`src/rtl/ghost_motion_scheduler.sv`:
```
`default_nettype none
// ============================================================================
// Module   : ghost_motion_scheduler
// Purpose  : Time-multiplexed motion controller for up to NUM_GHOSTS bouncing
//            sprites. A free-running divider produces a motion tick. On each
//            tick the block sweeps the ghosts one per clock through a single
//            shared add/compare datapath. For each ghost it applies either a
//            latched collision reversal or a wall bounce, and otherwise takes
//            one step.
// Ports    : clk         - system clock
//            resetN      - asynchronous active-low reset
//            enable      - per-ghost active mask
//            collision   - per-ghost collision pulse (latched until serviced)
//            topLeft_x   - ghost i x at [11i+10:11i]
//            topLeft_y   - ghost i y at [11i+10:11i]
//            x_direction - per-ghost facing flag, toggles on each x reversal
//            busy        - high while a sweep is in progress
//            frame_tick  - one-cycle pulse when a sweep completes
// Revision : 1.0 - initial release
// ============================================================================
module ghost_motion_scheduler #(
  parameter int NUM_GHOSTS = 4,
  parameter int DIVIDER    = 125000,
  parameter int SCREEN_W   = 640,
  parameter int SCREEN_H   = 480,
  parameter int OBJ_SIZE   = 64,
  parameter int BORDER     = 5,
  parameter int X_SPACING  = 128,
  parameter int Y_INIT     = 240
) (
  input  logic                    clk,
  input  logic                    resetN,
  input  logic [NUM_GHOSTS-1:0]   enable,
  input  logic [NUM_GHOSTS-1:0]   collision,
  output logic [11*NUM_GHOSTS-1:0] topLeft_x,
  output logic [11*NUM_GHOSTS-1:0] topLeft_y,
  output logic [NUM_GHOSTS-1:0]   x_direction,
  output logic                    busy,
  output logic                    frame_tick
);

  localparam int CNT_W = (DIVIDER > 1) ? $clog2(DIVIDER) : 1;
  localparam int IDX_W = (NUM_GHOSTS > 1) ? $clog2(NUM_GHOSTS) : 1;

  // Bounce limits, in the same 12-bit signed domain as the step result
  localparam logic signed [11:0] LIM_LO = 12'(BORDER);
  localparam logic signed [11:0] LIM_XH = 12'(SCREEN_W - BORDER - OBJ_SIZE);
  localparam logic signed [11:0] LIM_YH = 12'(SCREEN_H - BORDER - OBJ_SIZE);

  localparam logic [1:0] ST_IDLE = 2'd0;
  localparam logic [1:0] ST_SCAN = 2'd1;
  localparam logic [1:0] ST_DONE = 2'd2;

  logic [CNT_W-1:0]      div_cnt;
  logic                  tick;
  logic [1:0]            state;
  logic [IDX_W-1:0]      idx;

  logic [10:0]           pos_x [NUM_GHOSTS];
  logic [10:0]           pos_y [NUM_GHOSTS];
  logic [NUM_GHOSTS-1:0] sx_neg;   // 1 = x speed is -1
  logic [NUM_GHOSTS-1:0] sy_neg;   // 1 = y speed is -1
  logic [NUM_GHOSTS-1:0] pending;  // latched collision awaiting service

  // Shared datapath: operands of the ghost currently being serviced
  logic                  in_scan;
  logic [10:0]           cur_x;
  logic [10:0]           cur_y;
  logic                  cur_sx_neg;
  logic                  cur_sy_neg;
  logic                  cur_en;
  logic                  cur_pend;
  logic signed [11:0]    nx;
  logic signed [11:0]    ny;
  logic                  hit_x;
  logic                  hit_y;
  logic [NUM_GHOSTS-1:0] serviced;

  assign tick       = (div_cnt == CNT_W'(DIVIDER - 1));
  assign in_scan    = (state == ST_SCAN);
  assign cur_x      = pos_x[idx];
  assign cur_y      = pos_y[idx];
  assign cur_sx_neg = sx_neg[idx];
  assign cur_sy_neg = sy_neg[idx];
  assign cur_en     = enable[idx];
  assign cur_pend   = pending[idx];

  assign nx = $signed({1'b0, cur_x}) + (cur_sx_neg ? -12'sd1 : 12'sd1);
  assign ny = $signed({1'b0, cur_y}) + (cur_sy_neg ? -12'sd1 : 12'sd1);

  assign hit_x = (nx <= LIM_LO) || (nx >= LIM_XH);
  assign hit_y = (ny <= LIM_LO) || (ny >= LIM_YH);

  assign serviced = in_scan ? (NUM_GHOSTS'(1) << idx) : '0;

  // Divider and sweep sequencer
  always_ff @(posedge clk or negedge resetN) begin
    if (!resetN) begin
      div_cnt    <= '0;
      state      <= ST_IDLE;
      idx        <= '0;
      busy       <= 1'b0;
      frame_tick <= 1'b0;
    end else begin
      div_cnt    <= tick ? '0 : div_cnt + 1'b1;
      frame_tick <= 1'b0;
      case (state)
        ST_IDLE: begin
          if (tick) begin
            state <= ST_SCAN;
            idx   <= '0;
            busy  <= 1'b1;
          end
        end
        ST_SCAN: begin
          if (idx == IDX_W'(NUM_GHOSTS - 1)) begin
            state      <= ST_DONE;
            frame_tick <= 1'b1;
          end else begin
            idx <= idx + 1'b1;
          end
        end
        ST_DONE: begin
          state <= ST_IDLE;
          busy  <= 1'b0;
        end
        default: begin
          state <= ST_IDLE;
          busy  <= 1'b0;
        end
      endcase
    end
  end

  // Collision latch: a new collision in the service cycle outlives the clear
  always_ff @(posedge clk or negedge resetN) begin
    if (!resetN) begin
      pending <= '0;
    end else begin
      pending <= (collision & enable) | (pending & ~serviced);
    end
  end

  // Per-ghost motion state, written only for the ghost under service
  always_ff @(posedge clk or negedge resetN) begin
    if (!resetN) begin
      for (int i = 0; i < NUM_GHOSTS; i++) begin
        pos_x[i]  <= 11'(BORDER + 1 + i * X_SPACING);
        pos_y[i]  <= 11'(Y_INIT);
        sx_neg[i] <= 1'b0;
        sy_neg[i] <= 1'((i % 2) != 0);
      end
      x_direction <= '0;
    end else if (in_scan && cur_en) begin
      if (cur_pend) begin
        // Collision reversal takes the whole sweep; position holds
        sx_neg[idx]      <= ~cur_sx_neg;
        sy_neg[idx]      <= ~cur_sy_neg;
        x_direction[idx] <= ~x_direction[idx];
      end else begin
        if (hit_x) begin
          sx_neg[idx]      <= ~cur_sx_neg;
          x_direction[idx] <= ~x_direction[idx];
        end else begin
          pos_x[idx] <= nx[10:0];
        end
        if (hit_y) begin
          sy_neg[idx] <= ~cur_sy_neg;
        end else begin
          pos_y[idx] <= ny[10:0];
        end
      end
    end
  end

  generate
    for (genvar g = 0; g < NUM_GHOSTS; g++) begin : g_pack
      assign topLeft_x[11*g +: 11] = pos_x[g];
      assign topLeft_y[11*g +: 11] = pos_y[g];
    end
  endgenerate

endmodule
`default_nettype wire

```
`config.mk`:
```
export PLATFORM = ihp-sg13g2
export DESIGN_NAME = ghost_motion_scheduler
export DESIGN_NICKNAME = d
export VERILOG_FILES = /design/src/rtl/ghost_motion_scheduler.sv
export SDC_FILE = /design/constraint.sdc
export NUM_CORES = 1
export LEC_CHECK = 0
export BUFFER_PORTS_ARGS = -buffer_cell sg13g2_buf_2
export CAP_MARGIN = 20
export CORE_UTILIZATION = 55
export CTS_CLUSTER_DIAMETER = 60
export CTS_CLUSTER_SIZE = 5
export DETAILED_ROUTE_END_ITERATION = 12
export HOLD_SLACK_MARGIN = 0.15
export PLACE_DENSITY = 0.85
export SYNTH_ARGS = -nofsm -noshare
export SYNTH_HDL_FRONTEND = slang
export SYNTH_SLANG_ARGS = --single-unit
```
`constraint.sdc`:
```
create_clock -name clk -period 4.6 [get_ports clk]
set_input_delay 0.23 -clock clk [delete_from_list [all_inputs] [get_ports clk]]
set_output_delay 0.23 -clock clk [all_outputs]
set_load 0.005 [all_outputs]
```
==> results.json, run 1 <==
{
  "vias_per_cell": 6.72,
  "route.final.wire_length_microns": 23800,
  "finalCritPeriodShare_pct": 71.4,
  "clk_pin_slew_ps": 20,
  "fp.dieArea_sq_um": 34200,
  "diodes": 0,
  "cts.sinks": 127,
  "grt_usage_pct": 9.42,
  "die_x_microns": 185,
  "hold_class": "reg -> reg",
  "ant_nets": 0,
  "clockBufferDepth": 3,
  "post-route-min-period_ps": 3280,
  "vias": 5044,
  "dp_hpwl_microns": 18100,
  "critPathKind": "reg -> reg",
  "p_leak_nw": 583,
  "h-tree-depth": 5,
  "rsz0062_at_grt": "no",
  "cp_data_arrival_time_ps": 3520,
  "firstDrtPassIters": 6,
  "drv_fanout": 1,
  "pin_count": 104,
  "finalPower_w": 0.00295,
  "tightest_slew_ps": 681,
  "maxCapViolCount": 0,
  "required_ps": 4840,
  "switching_power_w": 0.000423,
  "rows": 39,
  "syn_area_per_cell_sq_um": 20.9,
  "clock_latency_ps": 370,
  "nWellTaps": 0,
  "yosysSeqAreaShare_pct": 50.3,
  "yosysUniqueCellTypes": 38,
  "cts-root-buf": "buf_8",
  "cts_buffers": 49,
  "skew_ps": 10.4,
  "grt_pass1_vias": 5256,
  "drive_gt1_share_pct": 21.8,
  "syn_area_sq_um": 12400,
  "failed_checks": "max-fanout violations",
  "drc_errors": 0,
  "p_int_w": 0.00252,
  "placedCellCount": 693,
  "irDropWorstVdd_mv": 2.57,
  "ys_ff_latch": 127,
  "antenna_found_initial": 0,
  "grt_max_degree": 17,
  "drt_iter0_drc": 224,
  "synth_warnings": 1,
  "status": "finished with violations",
  "setup_viol": 0,
  "placed_area_sq_um": 12900,
  "hold_viol": 0,
  "swShare_pct": 14.3,
  "sequentialPowerShare_pct": 50.5,
  "routabilityCongestion": 0.521,
  "initial_core_util_pct": 56.2,
  "synth_cells": 591,
  "fmax_mhz": 305,
  "end_kind": "register",
  "area_growth_pct": 17.8,
  "synth_nets": 601,
  "setup_tns_ps": 0,
  "clkPwrFrac_pct": 48.7,
  "power.density_nw_per_um2": 202,
  "power_frac_comb_pct": 0.8,
  "port_buffers": 103,
  "critPathMaxFanout": 8,
  "die-height_microns": 185,
  "final_util_pct": 66.2,
  "crit_path_start_kind": "register",
  "ctsResizeCount": 0,
  "stdcell_area_sq_um": 14600,
  "wl_per_cell_microns": 31.7,
  "final_nets": 762,
  "cts_tree": "built",
  "drv_slew": 0,
  "fin_cells": 751,
  "grt_pass1_wl_microns": 37000,
  "grt_overflow": 0,
  "core_sq_um": 22000,
  "max_slew_margin_pct": 72.9
}
logic make-up after synthesis:
kind of cell	synth area share (%)
buffers and inverters	8.08
flip-flops	50.3
AND/OR/NAND/NOR	12.7
AO/OA/AOI/OAI	3.49
XOR/XNOR	4.81
multiplexers	20.6
Yosys cell counts (all sizes together):
cell    instances  area (sq um)
xor2           11           160
nand4           8          87.1
inv            56           305
o21ai          11          99.8
and4            6          87.1
nand2b          8          78.0
nand3          14           127
a221oi          2          29.0
or4             4          59.9
nor2           36           279
and2           12           109
mux2           86          1560
nor4            9           120
and3            4          50.8
buf            45           695
nor3           20           181
or3             3          39.9
a21oi          15           136
xnor2          30           435
nand3b          2          25.4
a22oi          13           141
or2             8          74.4
mux4           26           991
a21o            2          25.4
nand2          27           200
dfrbpq        127          6220
nor2b           6          54.4
metrics by stage:
step	hold slack (ps)	setup WS (ps)
6_report	219	1320
5_1_grt	233	1080
4_1_cts	224	1380
3_5_place_dp	215	1370
3_3_place_gp	212	1500
2_1_floorplan	257	2430
power groups by stage:
stage	Sequential, W	Combinational [W]	Clock (W)
after detailed placement	0.00150	0.0000211	0
after floorplan	0.00150	0.0000000819	0
after global routing	0.00149	0.0000253	0.00150
final	0.00149	0.0000231	0.00144
after global placement	0.00150	0.0000203	0
after CTS	0.00149	0.0000233	0.00144
repair_timing:
action | CTS | global route
setup buffers | 0 | 0
hold buffers | 8 | 0
hold endpoints to repair | 4 | 0
flip-flops by register name (all words and copies together) (netlist names):
register / cells
topLeft_x: 44
topLeft_y: 44
div_cnt: 17
pending: 4
sx_neg: 4
sy_neg: 4
x_direction: 4
idx: 2
state: 2
busy: 1
frame_tick: 1
per-layer routing:
metal / up-vias / wire length (microns) / track usage (%)
Metal5: - / 21 / 0
Metal3: 172 / 10200 / 14.7
Metal2: 2367 / 12800 / 23.7
Metal1: 2499 / - / -
Metal4: 6 / 809 / 0.302
cell usage in the layout, fill, tap and decap left out, types with 20 or more instances in the layout:
cell,count
dfrbpq_1,127
inv_1,57
nor3_1,20
xnor2_1,30
mux4_1,26
buf_8,33
nand2_1,26
mux2_1,86
nor2_1,31
buf_2,103
buf_1,44
worst max-delay path: stages (launching register included):
cell and delay (ps):
dfrbpq_1 390, buf_1 380, mux4_1 340, buf_1 190, and2_1 190, nand4_1 190
nor2b_1 120, xnor2_1 210, and4_1 220, nor3_1 70, nor3_1 400, buf_1 250
mux2_1 200
worst paths after layout:
| check | startpoint | endpoint | slack, ps | cells after the start |
|---|---|---|---|---|
| worst max-delay path | idx[1] | topLeft_y[34] | 1320 | 12 |
| worst min-delay path | topLeft_y[43] | topLeft_y[43] | 220 | 0 |
| worst max register to register | idx[1] | topLeft_y[34] | 1320 | 12 |
| worst min register to register | topLeft_y[43] | topLeft_y[43] | 220 | 0 |
| max in group asynchronous | resetN | topLeft_x[24] | 3380 | 6 |
| min in group asynchronous | resetN | topLeft_x[42] | 270 | 2 |
final cells by class:
cell class,count,area [sq um]
Fill cell,952,7440
Sequential cell,127,6220
Inverter,56,305
Multi-Input combinational cell,363,5150
Clock buffer,49,1500
Clock inverter,1,5.44
Timing Repair Buffer,155,1380
Note: power is estimated with default switching activity, not from simulation.
==> run 2, diff against run 1 <==
==> constraint.sdc (replaced) <==
create_clock -name clk -period 3.2 [get_ports clk]
set_input_delay 0.16 -clock clk [delete_from_list [all_inputs] [get_ports clk]]
set_output_delay 0.16 -clock clk [all_outputs]
set_load 0.005 [all_outputs]
==> results.json, run 2 (synthesis results as in run 1) <==
{
  "layout_commonest_cell": "dfrbpq_1",
  "critPathMaxFanout": 8,
  "die-height_microns": 185,
  "max_stage_delay_ps": 350,
  "irDropWorstVdd_mv": 3.39,
  "metal2_usage_pct": 24.1,
  "initial_core_util_pct": 56.2,
  "final_nets": 766,
  "vias_per_cell": 6.68,
  "diodes": 0,
  "crit_path_start_kind": "register",
  "post-route-min-period_ps": 2970,
  "setup_viol": 0,
  "grt-busiest-layer": "Metal2",
  "drv_slew": 0,
  "cts.sinks": 127,
  "grt_usage_pct": 9.45,
  "metal3_usage_pct": 14.5,
  "drt_iter0_drc": 266,
  "h-tree-depth": 5,
  "cts-root-buf": "buf_8",
  "fp.dieArea_sq_um": 34200,
  "die_x_microns": 185,
  "maxCapViolCount": 0,
  "rsz0062_at_grt": "no",
  "clock_latency_ps": 360,
  "cp_num_buf_inv": 3,
  "crit_chain": "buf_4 -> mux4_1 -> buf_1 -> and2_1 -> and3_1 -> a22oi_1 -> xnor2_1 -> and4_1 -> nor3_1 -> nor3_1 -> buf_2 -> mux2_1",
  "ctsResizeCount": 0,
  "clk_pin_slew_ps": 20,
  "ant_nets": 0,
  "status": "finished with violations",
  "wl_per_cell_microns": 31.7,
  "nWellTaps": 0,
  "critPathKind": "reg -> reg",
  "fin_cells": 755,
  "hold_class": "in -> reg",
  "grt_overflow": 0,
  "firstDrtPassIters": 4,
  "cp_data_arrival_time_ps": 3200,
  "skew_ps": 12.5,
  "grt_pass1_wl_microns": 37200,
  "grt_use_metal4_pct": 0.263,
  "cts_tree": "built",
  "p_leak_nw": 583,
  "post-route-worst-setup-slack_ps": 230,
  "placedCellCount": 696,
  "final_cell_mix": "dfrbpq_1, buf_2, mux2_1, inv_1, buf_1",
  "rows": 39,
  "port_buffers": 103,
  "cp_slowest_cell": "dfrbpq_1",
  "cpLargestDelayFamily": "simple AND/OR/NAND/NOR gates",
  "dp_hpwl_microns": 18100,
  "tightest_slew_ps": 706,
  "grt_pass1_vias": 5362,
  "drc_errors": 0,
  "grt_max_degree": 17,
  "max_slew_margin_pct": 71.8,
  "route.final.wire_length_microns": 24000,
  "cp_common_cell": "nor3_1",
  "fillers": 949,
  "drv_fanout": 1,
  "pin_count": 104,
  "failed_checks": "max-fanout violations",
  "fmax_mhz": 337,
  "cts_buffers": 49,
  "area_growth_pct": 18.2,
  "end_kind": "register",
  "vias": 5047,
  "post-cts-setup-buffers": 0,
  "drive_gt1_share_pct": 22.5,
  "required_ps": 3430,
  "core_sq_um": 22000,
  "setup_tns_ps": 0,
  "finalCritPeriodShare_pct": 92.8,
  "antenna_found_initial": 0,
  "hold_viol": 0,
  "dp_slack_ps": 296,
  "clockBufferDepth": 3,
  "routabilityCongestion": 0.520,
  "final_util_pct": 66.5,
  "power.density_nw_per_um2": 289
}
## run 2: cell count changes in the layout (fill, tap and decap cells not counted), sizes merged
cell	before	now
dlygate4sd3	8	9
buf	196	199
## run 2: power breakdown
part           internal [W]  total (W)     switching, W
Combinational    0.00000971  0.0000350        0.0000252
Sequential          0.00214    0.00214  0.0000000000354
Clock               0.00148    0.00206         0.000579
Total               0.00363    0.00423         0.000604
## run 2: routing by layer
layer,vias up,share of wire [%],wire length (microns)
Metal1,2502,-,-
Metal3,152,43,10400
Metal2,2393,53,12700
Metal4,0,3.8,909
Metal5,-,0,0
## run 2: path summary, 6_finish.rpt
check / cells after the start / slack, ps / to / from
min: 4 / 180 / sy_neg[0] / enable[0]
max in group asynchronous: 6 / 1900 / topLeft_x[34] / resetN
max: 12 / 230 / topLeft_y[26] / idx[1]
max reg2reg: 12 / 230 / topLeft_y[26] / idx[1]
min reg2reg: 0 / 220 / topLeft_y[21] / topLeft_y[21]
min in group asynchronous: 2 / 380 / topLeft_x[43] / resetN
## run 2: timing repair
item / 4_1_cts / 5_1_grt
endpoints found under the setup margin: 0 / 0
hold buffers: 9 / 0
hold endpoints to repair: 8 / 0
## run 2: area by class of cell
| cell class | count | area [sq um] | area share, % |
|---|---|---|---|
| clock inverter | 1 | 5.44 | 0.0372 |
| timing repair buffer | 159 | 1440 | 9.84 |
| sequential | 127 | 6220 | 42.5 |
| inverter | 56 | 305 | 2.08 |
| clock buffer | 49 | 1500 | 10.3 |
| multi-input combinational | 363 | 5150 | 35.2 |
## run 2: worst reg2reg max path: cells and delay by family, from the launching register on
kind	cells	stage delay [ps]
buffers and inverters	3	650
AOI/OAI and AO/OA	1	150
muxes	2	530
and+or+nand+nor	5	910
xor gates and xnor gates	1	260
DFF	1	350
## run 2: per-stage QoR
step | instance area, sq um | hold WS (ps) | power [W]
2_1_floorplan | 12400 | 257 | 0.00216
3_3_place_gp | 13000 | 212 | 0.00218
3_5_place_dp | 13000 | 212 | 0.00219
4_1_cts | 14600 | 178 | 0.00424
5_1_grt | 14600 | 201 | 0.00432
6_report | 14600 | 183 | 0.00423
==> run 3, diff against run 2 <==
--- a/config.mk
+++ b/config.mk
@@ -7,12 +7,13 @@
 export LEC_CHECK = 0
 export BUFFER_PORTS_ARGS = -buffer_cell sg13g2_buf_2
 export CAP_MARGIN = 20
-export CORE_UTILIZATION = 55
-export CTS_CLUSTER_DIAMETER = 60
+export CELL_PAD_IN_SITES_DETAIL_PLACEMENT = 1
+export CELL_PAD_IN_SITES_GLOBAL_PLACEMENT = 2
+export CORE_UTILIZATION = 41
 export CTS_CLUSTER_SIZE = 5
 export DETAILED_ROUTE_END_ITERATION = 12
 export HOLD_SLACK_MARGIN = 0.15
-export PLACE_DENSITY = 0.85
+export PLACE_DENSITY = 0.88
 export SYNTH_ARGS = -nofsm -noshare
 export SYNTH_HDL_FRONTEND = slang
 export SYNTH_SLANG_ARGS = --single-unit
==> results.json, run 3 (synthesis results as in run 1) <==
{
  "hold_viol": 0,
  "clk_pin_slew_ps": 20,
  "switching_power_w": 0.000627,
  "skew_ps": 15.7,
  "cts_tree": "built",
  "status": "finished with violations",
  "port_buffers": 103,
  "die_x_microns": 209,
  "final_cell_mix": "dfrbpq_1, buf_2, mux2_1, inv_1, buf_1",
  "maxCapViolCount": 0,
  "irDropWorstVdd_mv": 4.23,
  "crit_path_start_kind": "register",
  "route.final.wire_length_microns": 26100,
  "diodes": 0,
  "dp_hpwl_microns": 19800,
  "max_stage_delay_ps": 330,
  "cp_common_cell": "buf_1",
  "critPathMaxFanout": 8,
  "power_frac_comb_pct": 0.8,
  "swShare_pct": 14.7,
  "max_slew_margin_pct": 85.2,
  "post-route-worst-setup-slack_ps": 256,
  "cp_slowest_cell": "dfrbpq_1",
  "failed_checks": "max-fanout violations",
  "wl_per_cell_microns": 34.2,
  "drc_errors": 0,
  "ant_nets": 0,
  "sequentialPowerShare_pct": 50.2,
  "required_ps": 3440,
  "fp.dieArea_sq_um": 43600,
  "power.density_nw_per_um2": 289,
  "drt_iter0_drc": 229,
  "crit_chain": "buf_1 -> buf_1 -> mux4_1 -> inv_1 -> nor4_1 -> and4_1 -> nor4_1 -> or4_1 -> a21o_1 -> nor3_1 -> buf_1 -> mux2_1",
  "p_int_w": 0.00363,
  "setup_viol": 0,
  "initial_core_util_pct": 42.0,
  "h-tree-depth": 5,
  "setup_tns_ps": 0,
  "grt_usage_pct": 8.16,
  "vias_per_cell": 6.41,
  "tightest_slew_ps": 370,
  "p_leak_nw": 954,
  "cts_buffers": 49,
  "clockBufferDepth": 3,
  "firstDrtPassIters": 4,
  "cp_num_buf_inv": 4,
  "cpLargestDelayFamily": "simple AND/OR/NAND/NOR gates",
  "drv_fanout": 1,
  "area_growth_pct": 19.1,
  "post-route-min-period_ps": 2940,
  "critPathKind": "reg -> reg",
  "grt_max_degree": 17,
  "cts.sinks": 127,
  "fmax_mhz": 340,
  "grt_pass1_wl_microns": 40000,
  "grt_pass1_vias": 5476,
  "post-cts-setup-buffers": 0,
  "layout_commonest_cell": "dfrbpq_1",
  "grt_overflow": 0,
  "pin_count": 104,
  "finalCritPeriodShare_pct": 92.0,
  "clock_latency_ps": 370,
  "end_kind": "register",
  "drv_slew": 0,
  "rows": 45,
  "vias": 4893,
  "final_nets": 774,
  "dp_slack_ps": 236,
  "cp_data_arrival_time_ps": 3180,
  "routabilityCongestion": 0.516,
  "rsz0062_at_grt": "no",
  "nWellTaps": 0,
  "core_sq_um": 29500,
  "clkPwrFrac_pct": 49.0,
  "hold_slack_ps": 197,
  "antenna_found_initial": 0,
  "cts-root-buf": "buf_8",
  "drive_gt1_share_pct": 22.8,
  "die-height_microns": 209,
  "hold_class": "in -> reg"
}
run 3: path summary, 6_finish.rpt:
path | start | endpoint | slack, ps | depth (start not counted)
setup / recovery | idx[0] | topLeft_y[36] | 260 | 12
max in group asynchronous | resetN | div_cnt[8] | 1850 | 6
hold reg to reg | topLeft_y[21] | topLeft_y[21] | 210 | 0
min in group asynchronous | resetN | topLeft_y[26] | 400 | 2
setup reg to reg | idx[0] | topLeft_y[36] | 260 | 12
hold / removal | enable[1] | sy_neg[1] | 200 | 4
run 3: stage by stage:
stage	total power, W	util (%)	instances	cell area, sq um
2_1_floorplan	0.00216	-	591	12400
3_3_place_gp	0.00218	44.3	703	13100
3_5_place_dp	0.00219	44.3	703	13100
4_1_cts	0.00427	50.0	763	14700
5_1_grt	0.00436	50.0	763	14700
6_report	0.00426	50.0	763	14700
run 3: tightest hold or removal path, delay by kind of cell:
family / cells / cell delay [ps]
AO/OA/AOI/OAI: 1 / 80
buffers and inverters: 1 / 70
multiplexers: 1 / 100
AND/OR/NAND/NOR: 1 / 110
run 3: timing repair:
item                       4_1_cts  5_1_grt
hold buffers                    10        0
setup endpoints to repair        0        8
hold endpoints to repair         8        0
resized for setup                0        1
run 3: power by group through the flow:
stage                     clock, W  combinational [W]  sequential (W)
after floorplan                  0       0.0000000820         0.00216
after global placement           0          0.0000292         0.00215
after detailed placement         0          0.0000306         0.00215
after CTS                  0.00210          0.0000352         0.00214
after global routing       0.00218          0.0000380         0.00214
final                      0.00208          0.0000345         0.00214
run 3: cell type report:
type | instances | area [sq um]
flip-flops and latches | 127 | 6220
fillers | 1847 | 14700
clock buffers | 49 | 1500
inverters | 56 | 305
multi-input cells | 363 | 5150
clock inverters | 1 | 5.44
repair buffers | 167 | 1550
run 3: layer usage:
layer   routed length (microns)  up-vias  part of all wire [%]  track usage, %
Metal1                        -     2521                     -               -
Metal2                    14500     2332                    56            20.5
Metal3                    11400       40                    44            12.9
Metal4                      169        0                  0.65               0
Metal5                        0        -                     0               0
